`src/rtl/gauss_sample_buffer_if.sv`:
```
// Sample-path bundle between the Box-Muller generator, the sample buffer and the
// downstream consumer: pair strobe in, scaled sample stream out.
interface gauss_sample_buffer_if;
  logic        in_valid;
  logic [15:0] in_grv1;
  logic [15:0] in_grv2;
  logic        gen_enable;
  logic        out_valid;
  logic        out_ready;
  logic [15:0] out_data;
  logic [15:0] unused_pad;
  logic        out_last;

  modport master (
    output in_valid, in_grv1, in_grv2, out_ready,
    input  gen_enable, out_valid, out_data, out_last
  );

  modport slave (
    input  in_valid, in_grv1, in_grv2, out_ready,
    output gen_enable, out_valid, out_data, out_last
  );
endinterface

```
`src/rtl/gauss_sample_buffer.sv`:
```
// Pair FIFO behind the Box-Muller generator: serializes (grv1, grv2) into one stream
// and applies a saturating affine gain/offset to form cell threshold-voltage noise.
module gauss_sample_buffer #(
  parameter int DEPTH      = 8,
  parameter int SCALE_FRAC = 12
) (
  input  logic                       clk,
  input  logic                       reset,
  gauss_sample_buffer_if.slave       bus,
  input  logic                       flush,
  input  logic [15:0]                scale_i,
  input  logic [15:0]                offset_i,
  output logic [$clog2(DEPTH):0]     level,
  output logic                       overflow,
  output logic                       sat_flag,
  output logic [15:0]                drop_count
);

  localparam int DATA_W = 16;
  localparam int COEF_W = 16;
  localparam int AW     = $clog2(DEPTH);
  localparam int LW     = AW + 1;
  localparam int PW     = DATA_W + COEF_W + 1;
  localparam int RW     = PW + 1;

  // Product of signed sample and unsigned gain, floored, plus the offset, one guard bit wide.
  function automatic logic signed [RW-1:0] affine(input logic signed [DATA_W-1:0] x,
                                                  input logic [COEF_W-1:0]        s,
                                                  input logic signed [DATA_W-1:0] o);
    logic signed [PW-1:0] p;
    logic signed [PW-1:0] q;
    p = $signed({{(COEF_W+1){x[DATA_W-1]}}, x}) * $signed({{(DATA_W+1){1'b0}}, s});
    q = p >>> SCALE_FRAC;
    return $signed({q[PW-1], q} + {{(COEF_W+2){o[DATA_W-1]}}, o});
  endfunction

  function automatic logic sat_hit(input logic signed [RW-1:0] r);
    return !((&r[RW-1:DATA_W-1]) || (~|r[RW-1:DATA_W-1]));
  endfunction

  function automatic logic signed [DATA_W-1:0] sat_clip(input logic signed [RW-1:0] r);
    if (sat_hit(r)) return r[RW-1] ? {1'b1, {(DATA_W-1){1'b0}}} : {1'b0, {(DATA_W-1){1'b1}}};
    return r[DATA_W-1:0];
  endfunction

  logic [2*DATA_W-1:0]        mem_q [DEPTH];
  logic [AW-1:0]              wr_ptr_q, rd_ptr_q;
  logic [LW-1:0]              level_q, level_d;
  logic                       sel_q;
  logic                       vld_p0_q, last_p0_q;
  logic signed [DATA_W-1:0]   x_p0_q;
  logic                       vld_p1_q, last_p1_q;
  logic signed [DATA_W-1:0]   data_p1_q;
  logic                       ovf_q, sat_q;
  logic [15:0]                drop_q;

  logic                       full, empty, adv_p1, load_p0, pop, wr, drop;
  logic [2*DATA_W-1:0]        head;
  logic signed [DATA_W-1:0]   x_sel;
  logic signed [RW-1:0]       r_p0;
  logic signed [DATA_W-1:0]   y_p0;
  logic                       s_p0;

  // Full is judged on the pre-edge level, so a same-edge pop never rescues a write.
  assign full    = (level_q == LW'(DEPTH));
  assign empty   = (level_q == '0);
  assign adv_p1  = !vld_p1_q || bus.out_ready;
  assign load_p0 = adv_p1 && !empty;
  assign pop     = load_p0 && sel_q;
  assign wr      = bus.in_valid && !flush && !full;
  assign drop    = bus.in_valid && !flush && full;
  assign level_d = level_q + LW'(wr) - LW'(pop);

  assign head  = mem_q[rd_ptr_q];
  assign x_sel = sel_q ? $signed(head[DATA_W-1:0]) : $signed(head[2*DATA_W-1:DATA_W]);

  assign r_p0 = affine(x_p0_q, scale_i, $signed(offset_i));
  assign y_p0 = sat_clip(r_p0);
  assign s_p0 = sat_hit(r_p0);

  always_ff @(posedge clk or posedge reset) begin
    if (reset) begin
      wr_ptr_q  <= '0;
      rd_ptr_q  <= '0;
      level_q   <= '0;
      sel_q     <= 1'b0;
      vld_p0_q  <= 1'b0;
      vld_p1_q  <= 1'b0;
      data_p1_q <= '0;
      last_p1_q <= 1'b0;
      ovf_q     <= 1'b0;
      sat_q     <= 1'b0;
      drop_q    <= '0;
    end else begin
      if (flush) begin
        wr_ptr_q <= '0;
        rd_ptr_q <= '0;
        level_q  <= '0;
        sel_q    <= 1'b0;
        vld_p0_q <= 1'b0;
        vld_p1_q <= 1'b0;
      end else begin
        if (wr)      wr_ptr_q <= wr_ptr_q + 1'b1;
        if (pop)     rd_ptr_q <= rd_ptr_q + 1'b1;
        level_q <= level_d;
        if (load_p0) sel_q    <= ~sel_q;
        // Stage A -> stage B boundary
        if (adv_p1) begin
          vld_p0_q <= load_p0;
          vld_p1_q <= vld_p0_q;
          if (vld_p0_q) begin
            data_p1_q <= y_p0;
            last_p1_q <= last_p0_q;
            if (s_p0) sat_q <= 1'b1;
          end
        end
      end
      if (drop) begin
        ovf_q <= 1'b1;
        if (drop_q != 16'hFFFF) drop_q <= drop_q + 16'd1;
      end
    end
  end

  // FIFO -> stage A boundary
  always_ff @(posedge clk) begin
    if (wr) mem_q[wr_ptr_q] <= {bus.in_grv1, bus.in_grv2};
    if (load_p0) begin
      x_p0_q    <= x_sel;
      last_p0_q <= sel_q;
    end
  end

  assign bus.gen_enable = (level_q <= LW'(DEPTH - 2));
  assign bus.out_valid  = vld_p1_q;
  assign bus.out_data   = data_p1_q;
  assign bus.out_last   = last_p1_q;
  assign level          = level_q;
  assign overflow       = ovf_q;
  assign sat_flag       = sat_q;
  assign drop_count     = drop_q;

endmodule

```
`src/flat_wrapper.sv`:
```
// flat-port wrapper written by rule: the top's interface ports become plain ports
module gauss_sample_buffer_flat 
#(
  parameter int DEPTH      = 8,
  parameter int SCALE_FRAC = 12
)
  (clk, reset, flush, scale_i, offset_i, level, overflow, sat_flag, drop_count, bus_in_valid, bus_in_grv1, bus_in_grv2, bus_out_ready, bus_gen_enable, bus_out_valid, bus_out_data, bus_out_last);
  gauss_sample_buffer_if bus_i ();
  input  logic clk;
  input  logic reset;
  input  logic flush;
  input  logic [15:0] scale_i;
  input  logic [15:0] offset_i;
  output logic [$clog2(DEPTH):0] level;
  output logic overflow;
  output logic sat_flag;
  output logic [15:0] drop_count;
  input wire logic [$bits(bus_i.in_valid)-1:0] bus_in_valid;
  input wire logic [$bits(bus_i.in_grv1)-1:0] bus_in_grv1;
  input wire logic [$bits(bus_i.in_grv2)-1:0] bus_in_grv2;
  input wire logic [$bits(bus_i.out_ready)-1:0] bus_out_ready;
  output wire logic [$bits(bus_i.gen_enable)-1:0] bus_gen_enable;
  output wire logic [$bits(bus_i.out_valid)-1:0] bus_out_valid;
  output wire logic [$bits(bus_i.out_data)-1:0] bus_out_data;
  output wire logic [$bits(bus_i.out_last)-1:0] bus_out_last;
  assign bus_i.in_valid = bus_in_valid;
  assign bus_i.in_grv1 = bus_in_grv1;
  assign bus_i.in_grv2 = bus_in_grv2;
  assign bus_i.out_ready = bus_out_ready;
  assign bus_gen_enable = bus_i.gen_enable;
  assign bus_out_valid = bus_i.out_valid;
  assign bus_out_data = bus_i.out_data;
  assign bus_out_last = bus_i.out_last;
  gauss_sample_buffer #(.DEPTH(DEPTH), .SCALE_FRAC(SCALE_FRAC)) u_core (.clk(clk), .reset(reset), .bus(bus_i), .flush(flush), .scale_i(scale_i), .offset_i(offset_i), .level(level), .overflow(overflow), .sat_flag(sat_flag), .drop_count(drop_count));
endmodule
```
`config.mk`:
```
export PLATFORM = asap7
export DESIGN_NAME = gauss_sample_buffer_flat
export DESIGN_NICKNAME = d
export VERILOG_FILES = /design/src/rtl/gauss_sample_buffer_if.sv /design/src/rtl/gauss_sample_buffer.sv /design/src/flat_wrapper.sv
export SDC_FILE = /design/constraint.sdc
export NUM_CORES = 1
export LEC_CHECK = 0
export CORE_MARGIN = 1
export CORE_UTILIZATION = 30
export CORNER = TC
export DETAILED_ROUTE_END_ITERATION = 12
export DONT_BUFFER_PORTS = 1
export GPL_ROUTABILITY_DRIVEN = 0
export GPL_TIMING_DRIVEN = 0
export PLACE_DENSITY = 0.46
export REMOVE_ABC_BUFFERS = 1
export SETUP_SLACK_MARGIN = 30.0
export SLEW_MARGIN = 20
export SYNTH_ARGS = -nofsm -noshare
export SYNTH_HDL_FRONTEND = slang
export SYNTH_SLANG_ARGS = --single-unit
export TNS_END_PERCENT = 50
```
`constraint.sdc`:
```
# times in ps, capacitances in fF
create_clock -name clk -period 1790 [get_ports clk]
set_input_delay 447.5 -clock clk [delete_from_list [all_inputs] [get_ports clk]]
set_output_delay 447.5 -clock clk [all_outputs]
set_load 2 [all_outputs]
```
* Yosys cells after proc, flatten, opt, wreduce, memory -nomap -nowiden
Memory sizes are Yosys's and may differ from the RTL's. Index checks and enable logic that the tools add are counted.
Word-level totals: bits in registers 65, bits in writable memories 256, output and inout port bits 41, memories 1
Memory list:
- u_core.mem_q | depth 8, bits a word 32, rd ports 1, clocked after memory_dff 0, write ports 1, RTL line gauss_sample_buffer.sv:46 | logic [2*DATA_W-1:0] mem_q [DEPTH];
Cells by class: add/subtract/negate cells 6, $mul 1, $lt $le $gt $ge 1, eq/ne operators 2, multiplexer cells 16, bitwise operators 3, reductions and logical operators 22
Operators with widths (number):
- two-way mux 16 bit | 3
- multiplier 16 x 17 -> 33 bit | 1
- adder 21 x 16 -> 22 bit | 1
- AND reduction 19 bit | 1
- OR reduction 19 bit | 1
- adder 16 x 1 -> 16 bit (second input constant) | 1
- inequality test 16 bit (second input constant) | 1
- two-way mux 3 bit | 4
- two-way mux 1 bit | 8
- nonzero test 2 bit | 4
- adder 3 x 1 -> 3 bit (second input constant) | 2
- logical AND 1 bit | 5
- logical NOT 1 bit | 5
- adder 4 x 1 -> 4 bit | 1
- == test 4 bit (second input constant) | 1
- <= comparator 4 x 3 -> 1 bit (second input constant) | 1
- logical NOT 4 bit | 1
- two-way mux 4 bit | 1
- AND reduction 4 bit | 1
- subtractor 4 x 1 -> 4 bit | 1
- NOT 1 bit | 3
- AND reduction 3 bit | 1
- logical OR 1 bit | 2
- AND reduction 2 bit | 1

* Depth between registers and ports, before layout
Gate-level depths: netlist of run 1.
word-level depth 7, gate-level depth with buffers 35

* Least setup slack after synthesis of run 1
No wires, ideal clock.
path kind input port to flip-flop, from input scale_i[2], to register u_core.data_p1_q[7] (netlist: u_core.bus.out_data[7]), arrival 1562.7 ps, required time 1771.1 ps, setup slack 208.4 ps, stages 33, path through BUFx2 > BUFx2 > AND2x2 > FAx1 > INVx1 > FAx1 > INVx1 > AND2x2 > FAx1 > NOR2x1 > FAx1 > XNOR2x2 > AO21x1 > OR4x1 > AO221x1 > AND2x2 > OA31x2 > XNOR2x2 > AND2x2 > FAx1 > FAx1 > FAx1 > AOI21x1 > AO211x2 > AND4x1 > OA31x2 > AOI221x1 > OR5x1 > OA21x2 > OR2x2 > OAI22x1 > BUFx4f > AO22x2
Between the ends: cells in the longest elaborated chain, start to end 6
RTL lines:
- from (decl) | RTL line flat_wrapper.sv:12 | input logic [15:0] scale_i;
- multiplier 16 x 17 -> 33 bit (*) | RTL line gauss_sample_buffer.sv:32 | p = $signed({{(COEF_W+1){x[DATA_W-1]}}, x}) * $signed({{(DATA_W+1){1'b0}}, s});
- adder 21 x 16 -> 22 bit (*) | RTL line gauss_sample_buffer.sv:34 | return $signed({q[PW-1], q} + {{(COEF_W+2){o[DATA_W-1]}}, o});
- OR reduction 19 bit | RTL line gauss_sample_buffer.sv:38 | return !((&r[RW-1:DATA_W-1]) || (~|r[RW-1:DATA_W-1]));
- logical NOT 1 bit | RTL line gauss_sample_buffer.sv:38
- logical OR 1 bit | RTL line gauss_sample_buffer.sv:38
- two-way mux 16 bit (*) | RTL line gauss_sample_buffer.sv:43 | return r[DATA_W-1:0];
- to (signal assigned) | RTL line gauss_sample_buffer.sv:112 | data_p1_q <= y_p0;
- to (decl) | RTL line gauss_sample_buffer.sv:53 | logic signed [DATA_W-1:0] data_p1_q;
Every way passes the cells marked *; elsewhere a longest branch is shown, timed or not. A chain may end at the register's enable or synchronous reset.

* Worst setup path in the final report of run 1
from input scale_i[2], to register u_core.data_p1_q[1] (netlist: u_core.bus.out_data[1])
Same word-level chain as after synthesis.

==> results of run 1 <==
state kept, by name (all words and copies together) (netlist names):
name and cells:
u_core.rd_ptr_q 3, u_core.vld_p0_q 1, u_core.level 4, u_core.bus.out_data 16, u_core.bus.out_last 1, u_core.sel_q 1
u_core.x_p0_q 16, u_core.last_p0_q 1, u_core.sat_flag 1, u_core.overflow 1, u_core.wr_ptr_q 3, u_core.bus.out_valid 1
u_core.mem_q 256, u_core.drop_count 16
cell families after synthesis:
family | count (synthesis) | synth area share
fa+ha+maj | 221 | 0.1176
compound gates | 722 | 0.2072
simple gates | 1028 | 0.2514
other cells | 1 | 0.0001201
buf+inv | 628 | 0.09037
flops | 321 | 0.2685
xor+xnor | 147 | 0.06476
worst reg2reg max path, delay by kind of cell, from the launching register on:
family	cells	stage delay, ps
compound gates	10	371
buf+inv	3	140
simple gates	8	289
xor+xnor	2	59
flops	1	83
fa+ha+maj	7	409
metal layers:
| metal | up-vias | track usage |
|---|---|---|
| M1 | 9321 | - |
| M2 | 13550 | 0.1714 |
| M3 | 642 | 0.1485 |
| M4 | 113 | 0.01888 |
| M5 | 0 | 0.01242 |
| M6 | 0 | 0 |
| M7 | - | 0 |
layout by cell type, fill, tap and decap left out, types with 18 or more instances in the layout:
cell / Yosys / layout
MAJx2_ASAP7_75t_R: 31 / 31
AOI21x1_ASAP7_75t_R: 35 / 35
XNOR2x2_ASAP7_75t_R: 99 / 99
OA21x2_ASAP7_75t_R: 79 / 79
OR4x1_ASAP7_75t_R: 18 / 18
NOR2x1_ASAP7_75t_R: 317 / 317
AND3x1_ASAP7_75t_R: 65 / 65
FAx1_ASAP7_75t_R: 190 / 190
NAND2x1_ASAP7_75t_R: 129 / 129
AND2x2_ASAP7_75t_R: 326 / 326
BUFx16f_ASAP7_75t_R: 0 / 20
INVx1_ASAP7_75t_R: 452 / 448
OR3x1_ASAP7_75t_R: 84 / 84
OAI21x1_ASAP7_75t_R: 65 / 65
TIEHIx1_ASAP7_75t_R: 1 / 48
BUFx6f_ASAP7_75t_R: 3 / 85
AO21x1_ASAP7_75t_R: 369 / 369
DFFHQNx1_ASAP7_75t_R: 273 / 273
OA211x2_ASAP7_75t_R: 110 / 110
OR2x2_ASAP7_75t_R: 54 / 54
DFFASRHQNx1_ASAP7_75t_R: 48 / 48
XOR2x2_ASAP7_75t_R: 47 / 47
stage by stage:
step,hold WS [ps],worst slack [ps],util
floorplan,53.61,271.4,-
global placement,55.19,12.54,0.3018
detailed placement,55.86,123.7,0.3130
CTS,55.43,227.2,0.3203
global route,58.43,170.1,0.3208
finish,54.49,225.5,0.3208
final cells by class:
cell class	instances	area [um2]	area share
Multi-Input combinational cell	2118	233.5	0.6057
Sequential cell	321	97.80	0.2537
Tie cell	48	2.100	0.005445
Inverter	455	20.06	0.05203
Tap cell	321	9.360	0.02428
Clock inverter	6	1.108	0.002874
Clock buffer	32	7.669	0.01989
Timing Repair Buffer	90	13.94	0.03615
worst paths after layout:
| kind | startpoint | endpoint | depth (start not counted) | slack (ps) |
|---|---|---|---|---|
| max | scale_i[2] | u_core.bus.out_data[1] | 29 | 226 |
| min | u_core.sat_flag | u_core.sat_flag | 1 | 54 |
| max reg2reg | u_core.x_p0_q[2] | u_core.bus.out_data[1] | 30 | 420 |
| min reg2reg | u_core.sat_flag | u_core.sat_flag | 1 | 54 |
| max in group asynchronous | reset | u_core.rd_ptr_q[0] | 3 | 1352 |
| min in group asynchronous | reset | u_core.bus.out_data[14] | 1 | 336 |
==> tab_implementation.tex, run 1 <==
\begin{tabular}{lr}
\hline
Metric & Value \\
\hline
\multicolumn{2}{l}{\textbf{Clock network}} \\
\quad CTS max path bufs & 3 \\
\quad Clock buffer count from CTS & 21 \\
\quad \# hold bufs at CTS & 0 \\
\quad Root Driver & BUFx8\_ASAP7\_75t\_R \\
\quad Post-CTS setup-driven buffer insertion count & 0 \\
\quad Sink count of the clock tree & 321 \\
\quad CTS tree & built \\
\quad Maximum level of the CTS H-tree & 1 \\
\quad Clock latency reported for the late side of the worst-skew pair & 97 ps \\
\quad Resized cells post-CTS & 0 \\
\quad CTS clock-pin slew for the worst setup and hold paths & 15 ps \\
\multicolumn{2}{l}{\textbf{Final layout}} \\
\quad Antenna Diode Count & 0 \\
\quad Finished Layout Cells & 3391 \\
\quad Final-stage net count & 3314 \\
\quad Final-layout fill cell count & 5908 \\
\quad Final std cell area, no fill & 385.6 um2 \\
\quad Area overhead of the layout relative to synthesis & 5.840\% \\
\quad Share of cells above drive strength 1 & 0.2971 \\
\multicolumn{2}{l}{\textbf{Worst hold path}} \\
\quad Hold Path Class & flop to flop \\
\multicolumn{2}{l}{\textbf{Logic synthesis}} \\
\quad Cells after Synth & 3068 \\
\quad Proportion of synthesized chip area in sequential cells & 0.2685 \\
\quad Post-synth cell types & 48 \\
\quad Most used DFF post-synth & DFFHQNx1\_ASAP7\_75t\_R \\
\quad Average footprint of a synthesized cell & 0.1187 um2 \\
\quad Area contributors post-synth & DFFHQNx1\_ASAP7\_75t\_R (22\%), FAx1\_ASAP7\_75t\_R (11\%), AO21x1\_ASAP7\_75t\_R (8.9\%) \\
\quad Leading area contributor after synthesis & DFFHQNx1\_ASAP7\_75t\_R \\
\quad Ranking of synthesized cells by instance count & INVx1\_ASAP7\_75t\_R (452), AO21x1\_ASAP7\_75t\_R (369), AND2x2\_ASAP7\_75t\_R (326) \\
\quad Fraction of registers with async set or reset after synthesis & 0.1495 \\
\quad Synth warn & 1 \\
\quad Most frequently used cell type in the post-synthesis netlist & INVx1\_ASAP7\_75t\_R \\
\quad Portion of synthesized cell area occupied by the leading cell type & 0.2185 \\
\quad Area of the mapped netlist & 364.3 um2 \\
\quad Flip-flop and latch count after synthesis & 321 \\
\multicolumn{2}{l}{\textbf{Timing}} \\
\quad Setup repair after global routing missed its margin & no \\
\quad Number of slew-limit violations in the final report & 0 \\
\quad Hold Violations, Final & 0 \\
\quad Final period util & 0.8740 \\
\quad Summed negative setup slack over all endpoints & 0 ps \\
\quad Final worst clock skew & 10.84 ps \\
\quad Timing-limited maximum frequency & 639.2 MHz \\
\quad Final count of negative-setup-slack endpoints & 0 \\
\quad Remaining max-slew budget at the tightest pin & 0.2561 \\
\quad Time the final worst path needs with I/O delays and setup & 1565 ps \\
\quad Slew @ Worst Pin & 238.0 ps \\
\multicolumn{2}{l}{\textbf{GRT}} \\
\quad Wire length of the first global-routing pass & 12550 um \\
\quad Largest net degree at the start of global routing & 48 \\
\quad Via count of the first global-routing pass & 22.02k \\
\quad Remaining global-route overflow & 0 \\
\quad GRT Util Overall & 0.07236 \\
\multicolumn{2}{l}{\textbf{Die}} \\
\quad Effective utilization at floorplan & 0.3031 \\
\quad Die width & 36.85 um \\
\quad Number of placement rows & 128 \\
\quad Die H & 36.85 um \\
\quad Number of I/O pins & 110 \\
\quad Total Die Area & 1358 um2 \\
\quad Core Area & 1202 um2 \\
\multicolumn{2}{l}{\textbf{Flow run}} \\
\quad Max-Cap Viols & 0 \\
\multicolumn{2}{l}{\textbf{Drt}} \\
\quad Vias/cell & 6.968 \\
\quad DR iter-0 viols & 499 \\
\quad Number of DRC violations after detailed routing & 0 \\
\quad Wirelength, routed & 8178 um \\
\quad Number of antenna-violating nets in the routed design & 0 \\
\quad Highest metal layer used by the detailed router & M5 \\
\quad First-pass DRT Iterations & 4 \\
\quad Routed wirelength normalized by instance count & 2.412 um \\
\quad M4 wire length & 510 um \\
\quad Routed length on M3 & 3982 um \\
\quad Wire length on M2 & 3478 um \\
\quad Via count & 23.63k \\
\multicolumn{2}{l}{\textbf{Critical path}} \\
\quad Crit path DAT & 1637 ps \\
\quad Critical-path maximum fanout & 20 \\
\quad CP max-delay cell & FAx1\_ASAP7\_75t\_R \\
\quad WP data required & 1863 ps \\
\quad Most numerous cell on the critical path & FAx1\_ASAP7\_75t\_R \\
\quad Category of the critical setup timing path & input port to flop \\
\quad Endpoint class of the critical path & flop \\
\quad Dominant delay contributor by cell family on the critical path & adder cells \\
\quad Max stage delay on crit path & 128 ps \\
\quad Critical path buffer and inverter count & 2 \\
\quad Kind of launch point of the worst setup path & input port \\
\multicolumn{2}{l}{\textbf{Place}} \\
\quad Dpl cell area & 376.2 um2 \\
\quad Sum of net half-perimeters after detailed placement & 6300 um \\
\quad DP Cell Count & 3349 \\
\quad Port Buffers & 0 \\
\multicolumn{2}{l}{\textbf{Outcome}} \\
\quad Run status & finished, final reports clean \\
\hline
\end{tabular}
Power of run 1 is left out: the tool's default activity adds up to more than one toggle a clock period on the data nets, which glitch-free logic cannot reach.
==> run 2, diff against run 1 <==
--- a/config.mk
+++ b/config.mk
@@ -12,6 +12,7 @@
 export DONT_BUFFER_PORTS = 1
 export GPL_ROUTABILITY_DRIVEN = 0
 export GPL_TIMING_DRIVEN = 0
+export MAX_ROUTING_LAYER = M5
 export PLACE_DENSITY = 0.46
 export REMOVE_ABC_BUFFERS = 1
 export SETUP_SLACK_MARGIN = 30.0
==> tab_implementation.tex, run 2 (synthesis results as in run 1) <==
\begin{tabular}{lr}
\hline
Metric & Value \\
\hline
\multicolumn{2}{l}{\textbf{Drt}} \\
\quad Vias/cell & 6.949 (was 6.968) \\
\quad Number of antenna-violating nets in the routed design & 0 (unchanged) \\
\quad First-pass DRT Iterations & 4 (unchanged) \\
\quad Wirelength, routed & 8186 um (was 8178 um) \\
\quad Number of DRC violations after detailed routing & 0 (unchanged) \\
\quad Via count & 23.55k (was 23.63k) \\
\quad Routed wirelength normalized by instance count & 2.415 um (was 2.412 um) \\
\quad DR iter-0 viols & 433 (was 499) \\
\multicolumn{2}{l}{\textbf{Timing}} \\
\quad Time the final worst path needs with I/O delays and setup & 1573 ps (was 1565 ps) \\
\quad Number of slew-limit violations in the final report & 0 (unchanged) \\
\quad Final count of negative-setup-slack endpoints & 0 (unchanged) \\
\quad Final period util & 0.8789 (was 0.8740) \\
\quad Timing-limited maximum frequency & 635.7 MHz (was 639.2 MHz) \\
\quad Post-route worst hold slack & 54.44 ps (was 54.49 ps) \\
\quad Hold Violations, Final & 0 (unchanged) \\
\quad Setup repair after global routing missed its margin & no (unchanged) \\
\quad Slew @ Worst Pin & 238.5 ps (was 238.0 ps) \\
\quad Summed negative setup slack over all endpoints & 0 ps (unchanged) \\
\quad Remaining max-slew budget at the tightest pin & 0.2546 (was 0.2561) \\
\quad Final worst clock skew & 11.19 ps (was 10.84 ps) \\
\multicolumn{2}{l}{\textbf{Clock network}} \\
\quad Clock latency reported for the late side of the worst-skew pair & 98 ps (was 97 ps) \\
\quad Sink count of the clock tree & 321 (unchanged) \\
\quad Resized cells post-CTS & 0 (unchanged) \\
\quad \# hold bufs at CTS & 0 (unchanged) \\
\quad CTS tree & built (unchanged) \\
\quad Maximum level of the CTS H-tree & 1 (unchanged) \\
\quad Clock buffer count from CTS & 21 (unchanged) \\
\quad Post-CTS setup-driven buffer insertion count & 0 (unchanged) \\
\quad CTS max path bufs & 3 (unchanged) \\
\quad CTS clock-pin slew for the worst setup and hold paths & 15 ps (about the same) \\
\quad Root Driver & BUFx8\_ASAP7\_75t\_R (unchanged) \\
\multicolumn{2}{l}{\textbf{Die}} \\
\quad Core Area & 1202 um2 (unchanged) \\
\quad Number of I/O pins & 110 (unchanged) \\
\quad Die width & 36.85 um (unchanged) \\
\quad Effective utilization at floorplan & 0.3031 (unchanged) \\
\quad Die H & 36.85 um (unchanged) \\
\quad Total Die Area & 1358 um2 (unchanged) \\
\quad Number of placement rows & 128 (unchanged) \\
\multicolumn{2}{l}{\textbf{Final layout}} \\
\quad Most frequent cells in the layout & INVx1\_ASAP7\_75t\_R (448), AO21x1\_ASAP7\_75t\_R (369), AND2x2\_ASAP7\_75t\_R (326) (unchanged) \\
\quad Final std cell area, no fill & 385.3 um2 (was 385.6 um2) \\
\quad Area overhead of the layout relative to synthesis & 5.760\% (was 5.840\%) \\
\quad Antenna Diode Count & 0 (unchanged) \\
\quad Share of cells above drive strength 1 & 0.2966 (was 0.2971) \\
\quad Final-layout fill cell count & 5909 (was 5908) \\
\quad Biggest register & u\_core.mem\_q (unchanged) \\
\quad Final-stage net count & 3312 (was 3314) \\
\quad Most common cell after layout, fill and taps aside & INVx1\_ASAP7\_75t\_R (unchanged) \\
\quad Flip-flop count of the largest register, all copies and words added & 256 (unchanged) \\
\multicolumn{2}{l}{\textbf{Worst hold path}} \\
\quad Hold Path Class & flop to flop (unchanged) \\
\quad HP Start & u\_core.sat\_flag (unchanged) \\
\quad Number of cells on the worst hold path & 1 (unchanged) \\
\quad End point of the most critical hold path & u\_core.sat\_flag (unchanged) \\
\multicolumn{2}{l}{\textbf{GRT}} \\
\quad Via count of the first global-routing pass & 22.00k (was 22.02k) \\
\quad GRT Util Overall & 0.09414 (was 0.07236) \\
\quad Wire length of the first global-routing pass & 12550 um (unchanged) \\
\quad Largest net degree at the start of global routing & 48 (unchanged) \\
\quad Remaining global-route overflow & 0 (unchanged) \\
\multicolumn{2}{l}{\textbf{Critical path}} \\
\quad WP data required & 1863 ps (about the same) \\
\quad Endpoint class of the critical path & flop (unchanged) \\
\quad Critical-path maximum fanout & 20 (unchanged) \\
\quad Max stage delay on crit path & 129 ps (was 128 ps) \\
\quad CP max-delay cell & FAx1\_ASAP7\_75t\_R (unchanged) \\
\quad Crit path DAT & 1646 ps (was 1637 ps) \\
\quad Most numerous cell on the critical path & FAx1\_ASAP7\_75t\_R (unchanged) \\
\quad Kind of launch point of the worst setup path & input port (unchanged) \\
\quad Category of the critical setup timing path & input port to flop (unchanged) \\
\quad Critical R2R Capture & u\_core.bus.out\_data[1] (unchanged) \\
\quad Worst reg-to-reg setup slack & 422 ps (was 420 ps) \\
\quad Startpoint of the worst-slack reg-to-reg timing path & u\_core.x\_p0\_q[2] (unchanged) \\
\quad Cell count of the worst reg-to-reg path & 30 (unchanged) \\
\multicolumn{2}{l}{\textbf{Place}} \\
\quad Sum of net half-perimeters after detailed placement & 6300 um (unchanged) \\
\quad Dpl cell area & 376.2 um2 (unchanged) \\
\quad Port Buffers & 0 (unchanged) \\
\multicolumn{2}{l}{\textbf{Flow run}} \\
\quad Max-Cap Viols & 0 (unchanged) \\
\multicolumn{2}{l}{\textbf{Outcome}} \\
\quad Run status & finished, final reports clean (unchanged) \\
\hline
\end{tabular}
==> run 2: worst max path at each step <==
stage                     slack, ps          startpoint                       to  cells after the start
after floorplan                 271          scale_i[2]  u_core.bus.out_data[11]                     30
after global placement           12  u_core.rd_ptr_q[0]        u_core.x_p0_q[13]                      7
after detailed placement        124          scale_i[2]   u_core.bus.out_data[0]                     29
after CTS                       227          scale_i[2]   u_core.bus.out_data[1]                     29
after global routing            162          scale_i[2]   u_core.bus.out_data[1]                     29
final                           217          scale_i[2]   u_core.bus.out_data[1]                     29
==> run 2: cell type report <==
type / instances / area (um2) / share of cell area
tie: 48 / 2.100 / 0.005450
multi-input combinational: 2118 / 233.5 / 0.6061
timing repair buffer: 88 / 13.65 / 0.03542
inverter: 455 / 20.06 / 0.05207
clock buffer: 32 / 7.669 / 0.01991
clock inverter: 6 / 1.108 / 0.002876
sequential: 321 / 97.80 / 0.2539
tap: 321 / 9.360 / 0.02430
==> run 2: metrics by stage <==
step                      worst slack [ps]    util  instances
final                                216.8  0.3206       3389
after global routing                 162.2  0.3206       3389
after CTS                            227.1  0.3203       3387
after detailed placement             123.6  0.3130       3349
after global placement               12.29  0.3018       3263
after floorplan                      271.4       -       2942
==> run 2: critical path, delay by kind of cell <==
family / cells / cell delay, ps
buffers and inverters: 2 / 69
AO/OA/AOI/OAI: 10 / 361
AND/OR/NAND/NOR: 8 / 270
adder cells (fa/ha/maj): 7 / 411
XOR/XNOR: 2 / 59
==> run 2: layer usage <==
layer / track usage / routed length, um / share of wire
M2: 0.1747 / 3560 / 0.43
M3: 0.1482 / 3979 / 0.49
M4: 0.01534 / 434 / 0.053
M5: 0.01266 / 211 / 0.026
M6: - / 0 / 0
M7: - / 0 / 0
Power of run 2 is left out for the same reason.
